### config.mk
export PLATFORM = ihp-sg13g2
export DESIGN_NAME = crc_check_flat
export DESIGN_NICKNAME = d
export VERILOG_FILES = /design/src/rtl/crc_check_if.sv /design/src/rtl/crc_check.sv /design/src/flat_wrapper.sv
export SDC_FILE = /design/constraint.sdc
export NUM_CORES = 1
export LEC_CHECK = 0
export BUFFER_PORTS_ARGS = -buffer_cell sg13g2_buf_2
export CORE_MARGIN = 25
export CORE_UTILIZATION = 40
export CTS_CLUSTER_SIZE = 6
export DETAILED_ROUTE_END_ITERATION = 7
export GPL_ROUTABILITY_DRIVEN = 0
export SLEW_MARGIN = 20
export SYNTH_ARGS = -nofsm -noshare
export SYNTH_HDL_FRONTEND = slang
export SYNTH_SLANG_ARGS = --single-unit
export TNS_END_PERCENT = 50
### constraint.sdc
create_clock -name clk -period 2.6 [get_ports clk]
set_clock_uncertainty 0.1 [all_clocks]
set_input_delay 0.26 -clock clk [delete_from_list [all_inputs] [get_ports clk]]
set_output_delay 0.26 -clock clk [all_outputs]
set_load 0.02 [all_outputs]
### src/rtl/crc_check_if.sv
// Receive bit stream from the unstuffer into crc_check, and its verdict/payload outputs.
// CRC_ERR_CNT_EN adds the err_cnt signal.
interface crc_check_if;
  logic       s_in;
  logic       start;
  logic       endr;
  logic       pause;
  logic [3:0] pid;
  logic [1:0] pkt_type;
  logic       d_out;
  logic       d_valid;
  logic       done;
  logic       pkt_ok;
  logic [2:0] err;
`ifdef CRC_ERR_CNT_EN
  logic [7:0] err_cnt;
`endif

  modport slave (
    input  s_in, start, endr, pause,
    output pid, pkt_type, d_out, d_valid, done, pkt_ok, err
`ifdef CRC_ERR_CNT_EN
    , output err_cnt
`endif
  );

  modport master (
    output s_in, start, endr, pause,
    input  pid, pkt_type, d_out, d_valid, done, pkt_ok, err
`ifdef CRC_ERR_CNT_EN
    , input err_cnt
`endif
  );
endinterface

### src/rtl/crc_check.sv
// USB receive checker: PID capture/decode, CRC5/CRC16 residue and length check, payload forwarding.
// d_out/d_valid lag s_in by 1 cycle, done follows endr by 1 cycle; no backpressure, pause stalls; CRC_ERR_CNT_EN adds err_cnt.
module crc_check (
  input logic        clk,
  input logic        rst_n,
  crc_check_if.slave bus
);
  typedef enum logic [1:0] {IDLE, PID, BODY, CHECK} state_t;

  localparam logic [1:0]  TYPE_DATA  = 2'd0;
  localparam logic [1:0]  TYPE_TOKEN = 2'd1;
  localparam logic [1:0]  TYPE_HS    = 2'd2;
  localparam logic [1:0]  TYPE_INV   = 2'd3;
  localparam logic [4:0]  CRC5_POLY  = 5'b00101;
  localparam logic [4:0]  CRC5_RES   = 5'b01100;
  localparam logic [15:0] CRC16_POLY = 16'h8005;
  localparam logic [15:0] CRC16_RES  = 16'h800D;

  state_t      state_q, state_d;
  logic [7:0]  pid_sr_q, pid_sr_d;
  logic [2:0]  pid_cnt_q, pid_cnt_d;
  logic [6:0]  body_cnt_q, body_cnt_d;
  logic [4:0]  crc5_q, crc5_d;
  logic [15:0] crc16_q, crc16_d;
  logic [2:0]  err_q, err_d;
  logic        pkt_ok_q, pkt_ok_d;
  logic        d_out_q, d_out_d;
  logic        d_valid_q, d_valid_d;

  logic        in_pkt, accept, go_check, done_w;
  logic [1:0]  type_w;
  logic [6:0]  body_len, fwd_len;
  logic        len_err, crc_err, pid_err;
  logic        fb5, fb16;
  logic [4:0]  crc5_nxt;
  logic [15:0] crc16_nxt;

  assign in_pkt   = (state_q == PID) || (state_q == BODY);
  assign accept   = in_pkt && !bus.pause && !bus.endr;
  assign go_check = in_pkt && bus.endr;
  assign done_w   = (state_q == CHECK) && !bus.start;

  always_comb begin
    type_w   = TYPE_INV;
    body_len = 7'd0;
    fwd_len  = 7'd0;
    case (pid_sr_q[1:0])
      2'b01: begin type_w = TYPE_TOKEN; body_len = 7'd16; fwd_len = 7'd11; end
      2'b11: begin type_w = TYPE_DATA;  body_len = 7'd80; fwd_len = 7'd64; end
      2'b10: begin type_w = TYPE_HS; end
      default: ;
    endcase
  end

  // Galois LFSRs shifted MSB-first; a clean packet leaves the fixed residue.
  assign fb5       = crc5_q[4] ^ bus.s_in;
  assign crc5_nxt  = {crc5_q[3:0], 1'b0} ^ (fb5 ? CRC5_POLY : 5'b0);
  assign fb16      = crc16_q[15] ^ bus.s_in;
  assign crc16_nxt = {crc16_q[14:0], 1'b0} ^ (fb16 ? CRC16_POLY : 16'b0);

  assign len_err = (body_cnt_q != body_len);
  assign pid_err = (pid_sr_q[7:4] != ~pid_sr_q[3:0]) || (type_w == TYPE_INV);

  always_comb begin
    crc_err = 1'b0;
    if (!len_err) begin
      if (type_w == TYPE_TOKEN)     crc_err = (crc5_q != CRC5_RES);
      else if (type_w == TYPE_DATA) crc_err = (crc16_q != CRC16_RES);
    end
  end

  always_comb begin
    state_d    = state_q;
    pid_sr_d   = pid_sr_q;
    pid_cnt_d  = pid_cnt_q;
    body_cnt_d = body_cnt_q;
    crc5_d     = crc5_q;
    crc16_d    = crc16_q;
    err_d      = err_q;
    pkt_ok_d   = pkt_ok_q;
    d_out_d    = 1'b0;
    d_valid_d  = 1'b0;
    case (state_q)
      PID: begin
        if (accept) begin
          pid_sr_d[pid_cnt_q] = bus.s_in;
          pid_cnt_d           = pid_cnt_q + 3'd1;
          if (pid_cnt_q == 3'd7) begin
            state_d    = BODY;
            crc5_d     = '1;
            crc16_d    = '1;
            body_cnt_d = '0;
          end
        end
      end
      BODY: begin
        if (accept) begin
          if (body_cnt_q != 7'd127) body_cnt_d = body_cnt_q + 7'd1;
          if (type_w == TYPE_TOKEN) crc5_d = crc5_nxt;
          if (type_w == TYPE_DATA)  crc16_d = crc16_nxt;
          if (body_cnt_q < fwd_len) begin
            d_valid_d = 1'b1;
            d_out_d   = bus.s_in;
          end
        end
      end
      CHECK:   state_d = IDLE;
      default: ;
    endcase
    if (go_check) begin
      state_d  = CHECK;
      err_d    = {len_err, crc_err, pid_err};
      pkt_ok_d = !(len_err || crc_err || pid_err);
    end
    // A start anywhere abandons the packet in flight and takes this cycle's bit as PID bit 0.
    if (bus.start) begin
      state_d    = PID;
      pid_sr_d   = {7'b0, bus.s_in};
      pid_cnt_d  = 3'd1;
      body_cnt_d = '0;
      err_d      = '0;
      pkt_ok_d   = 1'b0;
      d_out_d    = 1'b0;
      d_valid_d  = 1'b0;
    end
  end

  always_ff @(posedge clk or negedge rst_n) begin
    if (!rst_n) begin
      state_q    <= IDLE;
      pid_sr_q   <= '0;
      pid_cnt_q  <= '0;
      body_cnt_q <= '0;
      crc5_q     <= '0;
      crc16_q    <= '0;
      err_q      <= '0;
      pkt_ok_q   <= 1'b0;
      d_out_q    <= 1'b0;
      d_valid_q  <= 1'b0;
    end else begin
      state_q    <= state_d;
      pid_sr_q   <= pid_sr_d;
      pid_cnt_q  <= pid_cnt_d;
      body_cnt_q <= body_cnt_d;
      crc5_q     <= crc5_d;
      crc16_q    <= crc16_d;
      err_q      <= err_d;
      pkt_ok_q   <= pkt_ok_d;
      d_out_q    <= d_out_d;
      d_valid_q  <= d_valid_d;
    end
  end

  assign bus.pid      = pid_sr_q[3:0];
  assign bus.pkt_type = type_w;
  assign bus.d_out    = d_out_q;
  assign bus.d_valid  = d_valid_q;
  assign bus.done     = done_w;
  assign bus.pkt_ok   = pkt_ok_q;
  assign bus.err      = err_q;

`ifdef CRC_ERR_CNT_EN
  logic [7:0] err_cnt_q;

  always_ff @(posedge clk or negedge rst_n) begin
    if (!rst_n) begin
      err_cnt_q <= '0;
    end else if (done_w && !pkt_ok_q && (err_cnt_q != 8'hFF)) begin
      err_cnt_q <= err_cnt_q + 8'd1;
    end
  end

  assign bus.err_cnt = err_cnt_q;
`endif
endmodule

### src/flat_wrapper.sv
// flat-port wrapper written by rule: the top's interface ports become plain ports
module crc_check_flat 
  (clk, rst_n, bus_s_in, bus_start, bus_endr, bus_pause, bus_pid, bus_pkt_type, bus_d_out, bus_d_valid, bus_done, bus_pkt_ok, bus_err);
  crc_check_if bus_i ();
  input logic clk;
  input logic rst_n;
  input wire logic [$bits(bus_i.s_in)-1:0] bus_s_in;
  input wire logic [$bits(bus_i.start)-1:0] bus_start;
  input wire logic [$bits(bus_i.endr)-1:0] bus_endr;
  input wire logic [$bits(bus_i.pause)-1:0] bus_pause;
  output wire logic [$bits(bus_i.pid)-1:0] bus_pid;
  output wire logic [$bits(bus_i.pkt_type)-1:0] bus_pkt_type;
  output wire logic [$bits(bus_i.d_out)-1:0] bus_d_out;
  output wire logic [$bits(bus_i.d_valid)-1:0] bus_d_valid;
  output wire logic [$bits(bus_i.done)-1:0] bus_done;
  output wire logic [$bits(bus_i.pkt_ok)-1:0] bus_pkt_ok;
  output wire logic [$bits(bus_i.err)-1:0] bus_err;
  assign bus_i.s_in = bus_s_in;
  assign bus_i.start = bus_start;
  assign bus_i.endr = bus_endr;
  assign bus_i.pause = bus_pause;
  assign bus_pid = bus_i.pid;
  assign bus_pkt_type = bus_i.pkt_type;
  assign bus_d_out = bus_i.d_out;
  assign bus_d_valid = bus_i.d_valid;
  assign bus_done = bus_i.done;
  assign bus_pkt_ok = bus_i.pkt_ok;
  assign bus_err = bus_i.err;
  crc_check u_core (.clk(clk), .rst_n(rst_n), .bus(bus_i));
endmodule
# Word level (Yosys, flattened, before mapping)

Index checks and enable logic that the tools add are counted.

Flip-flop bits (word level): 47
Input port bits: 6
Output and inout bits: 13
Word-level logic and storage cells: 120

$add $sub $neg: 2
$lt $le $gt $ge: 3
Equal/unequal tests: 25
Mux-type cells: 50
Bitwise operators: 5
Reduce and logical (&&, ||, !) cells: 25

Operator list:

| kind                   | number |
|---|---|
| $mux W16               | 5 |
| $pmux W7 S2            | 3 |
| $mux W7                | 5 |
| $pmux W16 S2           | 1 |
| $mux W8                | 3 |
| $mux W5                | 4 |
| $mux W3                | 6 |
| $ne A16 B16 Y1 const B | 1 |
| $xor A16 B16 Y16       | 1 |
| $reduce_and A5 Y1      | 3 |
| $mux W1                | 14 |
| $eq A2 B2 Y1 const B   | 5 |
| $pmux W5 S2            | 1 |
| $bwmux W8              | 1 |
| $mux W2                | 4 |
| $reduce_bool A2 Y1     | 4 |
| $add A7 B1 Y7 const B  | 1 |
| $lt A7 B7 Y1           | 1 |
| $ne A7 B7 Y1           | 1 |
| $ne A7 B7 Y1 const B   | 1 |
| $eq A2 B1 Y1 const B   | 3 |
| $ne A2 B2 Y1 const B   | 3 |
| $ne A3 B2 Y1 const B   | 2 |
| $ne A3 B3 Y1 const B   | 2 |
| 23 further kinds       | 35 |

# Longest topological paths before layout

Gate-level depths: netlist of the first run.

Depth after elaboration: 11
Gate-level depth with buffers: 7
Depth with buffers taken out: 5

# Worst setup path after synthesis of the first run

No wires, ideal clock.

Path type: input to output
Start: in bus_start
End: out bus_done
Arrival time: 0.856 ns
Path slack: 1.384 ns
Cell stages on the path: 4
Buffers on the path: 3
Cell sequence: buf_1 > buf_1 > buf_1 > nor2_1

Cells in the longest elaborated chain, start to end: 2

Ends and longest elaborated chain:

| item                | RTL line           | text |
|---|---|---|
| start: declaration  | flat_wrapper.sv:8  | `input wire logic [$bits(bus_i.start)-1:0] bus_start;` |
| $logic_not A1 Y1    | crc_check.sv:41    | `assign done_w = (state_q == CHECK) && !bus.start;` |
| $logic_and A1 B1 Y1 | crc_check.sv:41    |  |
| end: declaration    | flat_wrapper.sv:15 | `output wire logic [$bits(bus_i.done)-1:0] bus_done;` |

No other way between the ends.

# Worst setup path after layout of the first run

Start: reg u_core.state_q[0]
End: reg u_core.crc5_q[3]

Cells in the longest elaborated chain, start to end: 6
Elaborated cells between the ends (all ways): 12
Classes of those cells: 6 x eq/ne; 1 x mux; 5 x reduce/logical

Ends and longest elaborated chain:

| item                                         | RTL line                         | text |
|---|---|---|
| start: declaration                           | crc_check.sv:19                  | `state_t state_q, state_d;` |
| start signal: assignment                     | crc_check.sv:141                 | `state_q <= state_d;` |
| $eq A2 B1 Y1 or $eq A2 B2 Y1 (tied branches) | crc_check.sv:38, crc_check.sv:83 |  |
| $logic_or A1 B1 Y1                           | crc_check.sv:38                  | `assign in_pkt = (state_q == PID) \|\| (state_q == BODY);` |
| $logic_and A1 B1 Y1 (2 in series)            | crc_check.sv:39                  | `assign accept = in_pkt && !bus.pause && !bus.endr;` |
| $ne A2 B1 Y1 (no source line)                | n/a                              |  |
| $reduce_and A5 Y1 (no source line)           | n/a                              |  |
| end signal: assignment                       | crc_check.sv:145                 | `crc5_q <= crc5_d;` |
| end: declaration                             | crc_check.sv:23                  | `logic [4:0] crc5_q, crc5_d;` |

Several ways; a longest one is shown, not always the timed one.
A chain may end at the register's enable or synchronous reset.

==> results of run 1 <==
==> worst paths after layout <==
check                                                       to  depth (start not counted)                     startpoint  slack, ps
worst max register to register    u_core.crc5_q[3]$_DFFE_PN0P_                          4  u_core.state_q[0]$_DFFE_PN0P_       1040
min in group asynchronous       u_core.crc16_q[10]$_DFFE_PN0P_                          1                          rst_n        160
worst min-delay path             u_core.bus.err[1]$_DFFE_PN0P_                          2                      bus_start        110
worst max-delay path              u_core.crc5_q[3]$_DFFE_PN0P_                          4  u_core.state_q[0]$_DFFE_PN0P_       1040
worst min register to register   u_core.bus.pkt_ok$_DFFE_PN0P_                          2  u_core.bus.pkt_ok$_DFFE_PN0P_        200
max in group asynchronous       u_core.pid_sr_q[6]$_DFFE_PN0P_                          3                          rst_n       1740
==> kinds of logic (layout without fill, tap and decap cells) <==
group | Yosys count | after routing | synth area share [%]
mux | 13 | 13 | 5.27
compound gates | 45 | 45 | 9.61
simple gates | 129 | 129 | 25.7
buf+inv | 27 | 60 | 4.34
flops | 47 | 47 | 51.5
xor+xnor | 11 | 11 | 3.57
==> per-layer routing <==
layer,routed length (um),up-vias,share of wire [%]
Metal4,91,2,1.3
Metal3,3280,28,45
Metal5,8,-,0.11
Metal2,3870,867,53
Metal1,-,1033,-
==> registers in the layout (all words and copies together), names as in the netlist <==
| signal | count |
|---|---|
| u_core.crc16_q | 16 |
| u_core.crc5_q | 5 |
| u_core.pid_cnt_q | 3 |
| u_core.bus.d_valid | 1 |
| u_core.body_cnt_q | 7 |
| u_core.bus.err | 3 |
| u_core.pid_sr_q | 8 |
| u_core.state_q | 2 |
| u_core.bus.d_out | 1 |
| u_core.bus.pkt_ok | 1 |
==> through the flow <==
stage                     setup WS [ps]  total power [mW]  area, sq um  hold slack (ps)
after floorplan                    1380              1.20         4470              171
final                              1040              1.51         4790              110
after CTS                          1040              1.52         4790              101
after detailed placement           1010              1.25         4660              189
after global routing                924              1.57         4790              104
after global placement             1010              1.25         4660              183
==> area by class of cell <==
cell class	count	area [sq um]	area share, %
clock inverter	1	5.44	0.114
clock buffer	9	131	2.73
sequential	47	2300	48.0
inverter	9	49.0	1.02
timing repair buffer	41	330	6.89
multi-input combinational	198	1980	41.2
==> power by group through the flow <==
stage | Combinational (mW) | Sequential [mW] | Clock [mW]
after floorplan | 0.0901 | 1.11 | 0
after global placement | 0.131 | 1.12 | 0
after detailed placement | 0.133 | 1.12 | 0
after CTS | 0.133 | 1.11 | 0.284
after global routing | 0.149 | 1.11 | 0.312
final | 0.131 | 1.10 | 0.277
==> critical path, stage by stage (launching register included) <==
cell,delay (ps)
dfrbpq_1,210
nor2b_2,190
nand4_1,410
o21ai_1,310
mux2_1,230
==> cells in the mapped netlist, drive strengths merged <==
| library cell | n | share of area (%) |
|---|---|---|
| or2 | 2 | 0.41 |
| nand3 | 5 | 1.0 |
| nand4 | 6 | 1.5 |
| nor3 | 11 | 2.2 |
| dfrbpq | 47 | 51 |
| nand2 | 34 | 5.5 |
| and2 | 7 | 1.4 |
| nor2 | 28 | 4.6 |
| inv | 9 | 1.1 |
| nand2b | 7 | 1.4 |
| and3 | 1 | 0.28 |
| a21o | 3 | 0.85 |
| nand3b | 5 | 1.4 |
| xnor2 | 6 | 1.9 |
| mux2 | 13 | 5.3 |
| or4 | 2 | 0.65 |
| a21oi | 9 | 1.8 |
| and4 | 2 | 0.65 |
| o21ai | 27 | 5.5 |
| buf | 18 | 3.2 |
| xor2 | 5 | 1.6 |
| nor4 | 9 | 2.4 |
| a22oi | 6 | 1.5 |
| nor2b | 10 | 2.2 |
==> cells in the final DEF, fill, tap and decap left out, types with 10 or more instances in the layout <==
cell type and count:
buf_1 23, buf_2 18, dfrbpq_1 47, inv_1 10, mux2_1 13, nand2_1 34, nor2_1 27, nor3_1 11
o21ai_1 27
==> results by group, run 1 <==
Placement
  • DP Wirelength: 5.59 mm
  • DP Cell Count: 295
  • Port Buffers: 18

Outcome
  • Status: finished clean

Final layout
  • Filler Cell Count: 644
  • Share of cells above drive strength 1: 10.2%
  • Inserted Diodes: 0
  • Core Util, Final: 44.7%
  • Nets@finish: 312
  • Synthesis-to-finish area growth: 7.18%
  • Finished Layout Cells: 305

Logic synthesis
  • Sequential share of the synthesized area: 51.5%
  • Synth warn: 1
  • Syn_nets: 278
  • Synth cell types: 29
  • Syn Area/Cell: 16.4 sq um
  • Post-Synthesis Cell Area: 4470 sq um
  • Mapped Cells: 272
  • Flops & latches, synth: 47

Clock network
  • Worst-Skew Late Latency: 230 ps
  • CTS tree: built
  • Max H-tree Level: 3
  • CTS sink cnt: 47
  • Clock-pin slew on the worst setup and hold paths: 50 ps
  • Post-CTS Setup Repair Bufs: 0
  • CTS max path bufs: 2
  • Root buf cell: buf_4
  • # hold bufs at CTS: 0
  • Num CTS Buffers: 9
  • # resized after CTS: 0

Critical path
  • WP data arrival: 1580 ps
  • CP Launch Type: flip-flop
  • Kind of critical path: reg2reg
  • WP data required: 2620 ps
  • Worst setup EP type: flip-flop
  • Crit Path Max Fanout: 7

Timing
  • Worst-Margin Slew: 427 ps
  • RSZ-0062 raised after global routing: false
  • Final min period: 1560 ps
  • Max-fanout violation count: 0
  • Slew Limit Fails: 0
  • Final Hold Vio Count: 0
  • Final period util: 59.9%
  • Final TNS setup: 0 ps
  • Fmax: 642 MHz
  • Slew margin rel.: 83.0%
  • Final setup fails: 0

Route
  • DRT iter0 DRCs: 75
  • Via Count: 1,930
  • Via density: 6.33
  • Post-route ant nets: 0
  • First drt pass iteration count: 5
  • Aggregate routed wire length: 7.25 mm
  • WL/cell: 23.8 um
  • Residual DRC: 0

GRT
  • Global route total overflow: 0
  • Vias in the first global route: 1,922
  • GRT Metal2 Usage: 10.8%
  • Largest net degree at the start of global routing: 9
  • Antenna violations before repair: 0
  • GRT Overall Usage: 4.38%
  • GR Util Metal4: 0%
  • Routing usage on Metal3: 7.14%
  • First-pass GRT wire length: 12.0 mm
  • Busiest grt layer: Metal2

Pwr
  • Power density over cell area: 315 nW/um^2
  • Internal power: 1.25 mW
  • Max IR drop VDD: 2350 uV
  • Leak: 391 nW
  • Sw frac: 17.0%
  • Reg power frac: 73.0%
  • Logic pwr share: 8.7%
  • Power share of the clock group: 18.3%
  • Net Sw Power: 0.257 mW

Worst hold path
  • Worst hold-check path type: in2reg

Die
  • Initial Util: 41.7%
  • Die Width: 156 um
  • Ports: 19
  • Number of tapcells: 0
  • Row Count: 27
  • Core box area: 10,700 sq um
  • Die area: 24,300 sq um
  • Die Span Y: 156 um

Job
  • Max Cap Viol: 0
Note: power is estimated with default switching activity, not from simulation.
==> run 2, diff against run 1 <==
- ABC_AREA: default -> 1
- clock period: 2.6 -> 1.4 ns (I/O delays scaled with it)
==> results by group, run 2 <==
Clock network
  • # hold bufs at CTS: 0 (unchanged)
  • CTS tree: built
  • Clock-pin slew on the worst setup and hold paths: 50 ps (about the same)
  • Worst-Skew Late Latency: 240 ps (about the same)
  • Root buf cell: buf_4
  • CTS sink cnt: 47 (unchanged)
  • Num CTS Buffers: 9 (unchanged)
  • CTS max path bufs: 2 (unchanged)
  • Max H-tree Level: 3 (unchanged)

Timing
  • Worst-Margin Slew: 333 ps (-94.5 ps)
  • Final min period: 1290 ps (-270 ps)
  • Final hold slack: 22.6 ps (-87.4 ps)
  • Slew margin rel.: 86.7% (+3.8 points)
  • Final setup fails: 0 (unchanged)
  • Slew Limit Fails: 0 (unchanged)
  • RSZ-0062 raised after global routing: false
  • Final period util: 92.0% (+32 points)
  • Max-fanout violation count: 0 (unchanged)
  • Final Hold Vio Count: 0 (unchanged)
  • Final TNS setup: 0 ps (unchanged)
  • Fmax: 777 MHz (+21%)

Logic synthesis
  • Sequential share of the synthesized area: 50.9% (-0.62 points)
  • Main flop type after synthesis: dfrbpq_1
  • Post-Synthesis Cell Area: 4530 sq um (+1.2%)
  • Syn_nets: 318 (+14%)
  • Synth area leader: dfrbpq_1
  • Synth warn: 1 (unchanged)
  • Flops & latches, synth: 47 (unchanged)
  • Post-synth top cells: nand2_1 (73), dfrbpq_1 (47), nor2_1 (44)
  • Mapped Cells: 312 (+15%)
  • Synth cell types: 25 (-14%)
  • Syn Area/Cell: 14.5 sq um (-12%)
  • Count leader, synth: nand2_1
  • Share of the synthesized area in the top cell type: 50.9% (-0.62 points)
  • Synth area leaders: dfrbpq_1 (51%), nand2_1 (12%), o21ai_1 (7.2%)

GRT
  • Global route total overflow: 0 (unchanged)
  • GRT Overall Usage: 4.46% (+0.081 points)
  • First-pass GRT wire length: 12.4 mm (+3.3%)
  • Vias in the first global route: 2,116 (+10%)
  • Antenna violations before repair: 0 (unchanged)
  • Largest net degree at the start of global routing: 9 (unchanged)

Final layout
  • Filler Cell Count: 675 (+4.8%)
  • Nets@finish: 362 (+16%)
  • Max reg flops: 16 (unchanged)
  • Share of cells above drive strength 1: 13.0% (+2.8 points)
  • Inserted Diodes: 0 (unchanged)
  • Commonest non-fill, non-tap cell in the layout: nand2_1
  • Biggest regs: u_core.crc16_q (16), u_core.pid_sr_q (8), u_core.body_cnt_q (7)
  • Most frequent cells in the layout: nand2_1 (73), dfrbpq_1 (46), nor2_1 (44)
  • Biggest register: u_core.crc16_q
  • Synthesis-to-finish area growth: 8.22%

Route
  • First drt pass iteration count: 4 (-1)
  • Post-route ant nets: 0 (unchanged)
  • WL/cell: 21.2 um (-11%)
  • DRT iter0 DRCs: 135 (+80%)
  • Aggregate routed wire length: 7.51 mm (+3.6%)
  • Residual DRC: 0 (unchanged)
  • Via Count: 2,048 (+6.1%)
  • Via density: 5.77 (-8.8%)

Critical path
  • Slowest-stage cell, CP: dfrbpq_1
  • Worst path depth: 7 (+3)
  • Worst setup path startpoint: u_core.pid_cnt_q[0]$_DFFE_PN0P_
  • Critical Path Sink: u_core.crc16_q[11]$_DFFE_PN0P_
  • CP dominant cell by count: o21ai_1
  • WP data required: 1410 ps (-1210 ps)
  • Worst reg-to-reg path cell count: 7 (+3)
  • Crit Path Max Fanout: 8 (+1)
  • FF-to-FF setup slack: 110 ps (-930 ps)
  • Crit-path cells: nand2_1 -> o21ai_1 -> nand2_1 -> inv_1 -> o21ai_1 -> buf_2 -> o21ai_1
  • Kind of critical path: reg2reg
  • WP buf/inv: 2 (+2)
  • CP Launch Type: flip-flop
  • WP data arrival: 1290 ps (-290 ps)
  • End of the worst register-to-register path: u_core.crc16_q[11]$_DFFE_PN0P_
  • Reg2reg start: u_core.pid_cnt_q[0]$_DFFE_PN0P_
  • CP top delay family: compound AO/OA/AOI/OAI gates
  • CP peak stage delay: 230 ps (-180 ps)
  • Worst setup EP type: flip-flop

Die
  • Die Width: 156 um (+0.41%)
  • Ports: 19 (unchanged)
  • Die area: 24,500 sq um (+0.82%)
  • Die Span Y: 156 um (+0.41%)
  • Row Count: 27 (unchanged)
  • Initial Util: 42.0% (+0.32 points)
  • Number of tapcells: 0 (unchanged)
  • Core box area: 10,800 sq um (+0.46%)

Job
  • Max Cap Viol: 0 (unchanged)

Pwr
  • Max IR drop VDD: 7940 uV (+240%)
  • Power density over cell area: 706 nW/um^2 (+120%)
  • Leak: 382 nW (-2.3%)

Outcome
  • Status: finished clean

Placement
  • DP Wirelength: 5.76 mm (+3.0%)
  • Port Buffers: 18 (unchanged)

Worst hold path
  • Worst hold-check path type: in2reg
==> run 2: changes by cell type in the layout (fill, tap and decap cells not counted), sizes merged, moves of 6 or more <==
cell | before | now
mux2 | 13 | 0
nor2 | 28 | 49
nand3 | 5 | 13
nand2 | 34 | 78
nor4 | 9 | 1
a21oi | 9 | 18
o21ai | 27 | 36
a22oi | 6 | 0
inv | 10 | 28
==> run 2: cell type report <==
cell class	instances	area [sq um]	area share, %
Multi-Input combinational cell	228	1940	39.6
Timing Repair Buffer	43	363	7.41
Sequential cell	47	2300	47.0
Clock buffer	9	131	2.67
Clock inverter	1	5.44	0.111
Inverter	27	158	3.22
==> run 2: per-layer routing <==
| metal | vias up | track usage [%] | wire length [um] |
|---|---|---|---|
| Metal5 | - | 0 | 0 |
| Metal3 | 19 | 7.20 | 3360 |
| Metal4 | 0 | 0 | 53 |
| Metal1 | 1137 | - | - |
| Metal2 | 892 | 11.1 | 4090 |
==> run 2: worst min-delay path, delay by kind of cell <==
kind            cells  cell delay, ps
buf+inv             1              90
simple gates        1              70
compound gates      1              30
==> run 2: what timing repair did <==
item	CTS	global route
setup endpoints to repair	0	13
setup buffers	0	2
gates resized for setup	0	1
==> run 2: worst min-delay path by stage <==
| stage | to | startpoint | depth (start not counted) | slack (ps) |
|---|---|---|---|---|
| detailed placement | u_core.body_cnt_q[2]$_DFFE_PN0P_ | u_core.body_cnt_q[2]$_DFFE_PN0P_ | 2 | 180 |
| CTS | u_core.pid_cnt_q[0]$_DFFE_PN0P_ | bus_start | 3 | 10 |
| finish | u_core.pid_sr_q[0]$_DFFE_PN0P_ | bus_s_in | 3 | 20 |
| global route | u_core.pid_cnt_q[0]$_DFFE_PN0P_ | bus_start | 3 | 7 |
| global placement | u_core.bus.err[0]$_DFFE_PN0P_ | u_core.bus.err[0]$_DFFE_PN0P_ | 2 | 180 |
| floorplan | u_core.bus.d_out$_DFF_PN0_ | bus_s_in | 1 | 130 |
==> run 2: where the power goes <==
group          switching [mW]  internal, mW
Sequential              0.171          2.25
Combinational           0.298         0.203
Clock                   0.291         0.238
Total                   0.760          2.70
==> run 2: cell families after synthesis <==
| family | after synthesis | share of synthesized area, % |
|---|---|---|
| flip-flops | 47 | 50.9 |
| AND/OR/NAND/NOR | 167 | 29.8 |
| buffers and inverters | 37 | 6.33 |
| XOR/XNOR | 6 | 1.92 |
| AO/OA/AOI/OAI | 55 | 11.1 |
==> run 2: metrics by stage <==
step	utilization, %	setup WS (ps)	instance area, sq um	instances	total power [mW]
finish	45.5	112	4900	355	3.46
global route	45.5	8.41	4900	355	3.63
CTS	45.3	73.3	4880	353	3.47
detailed placement	44.0	87.0	4750	343	2.95
global placement	44.0	140	4750	343	2.93
floorplan	-	343	4530	312	2.78
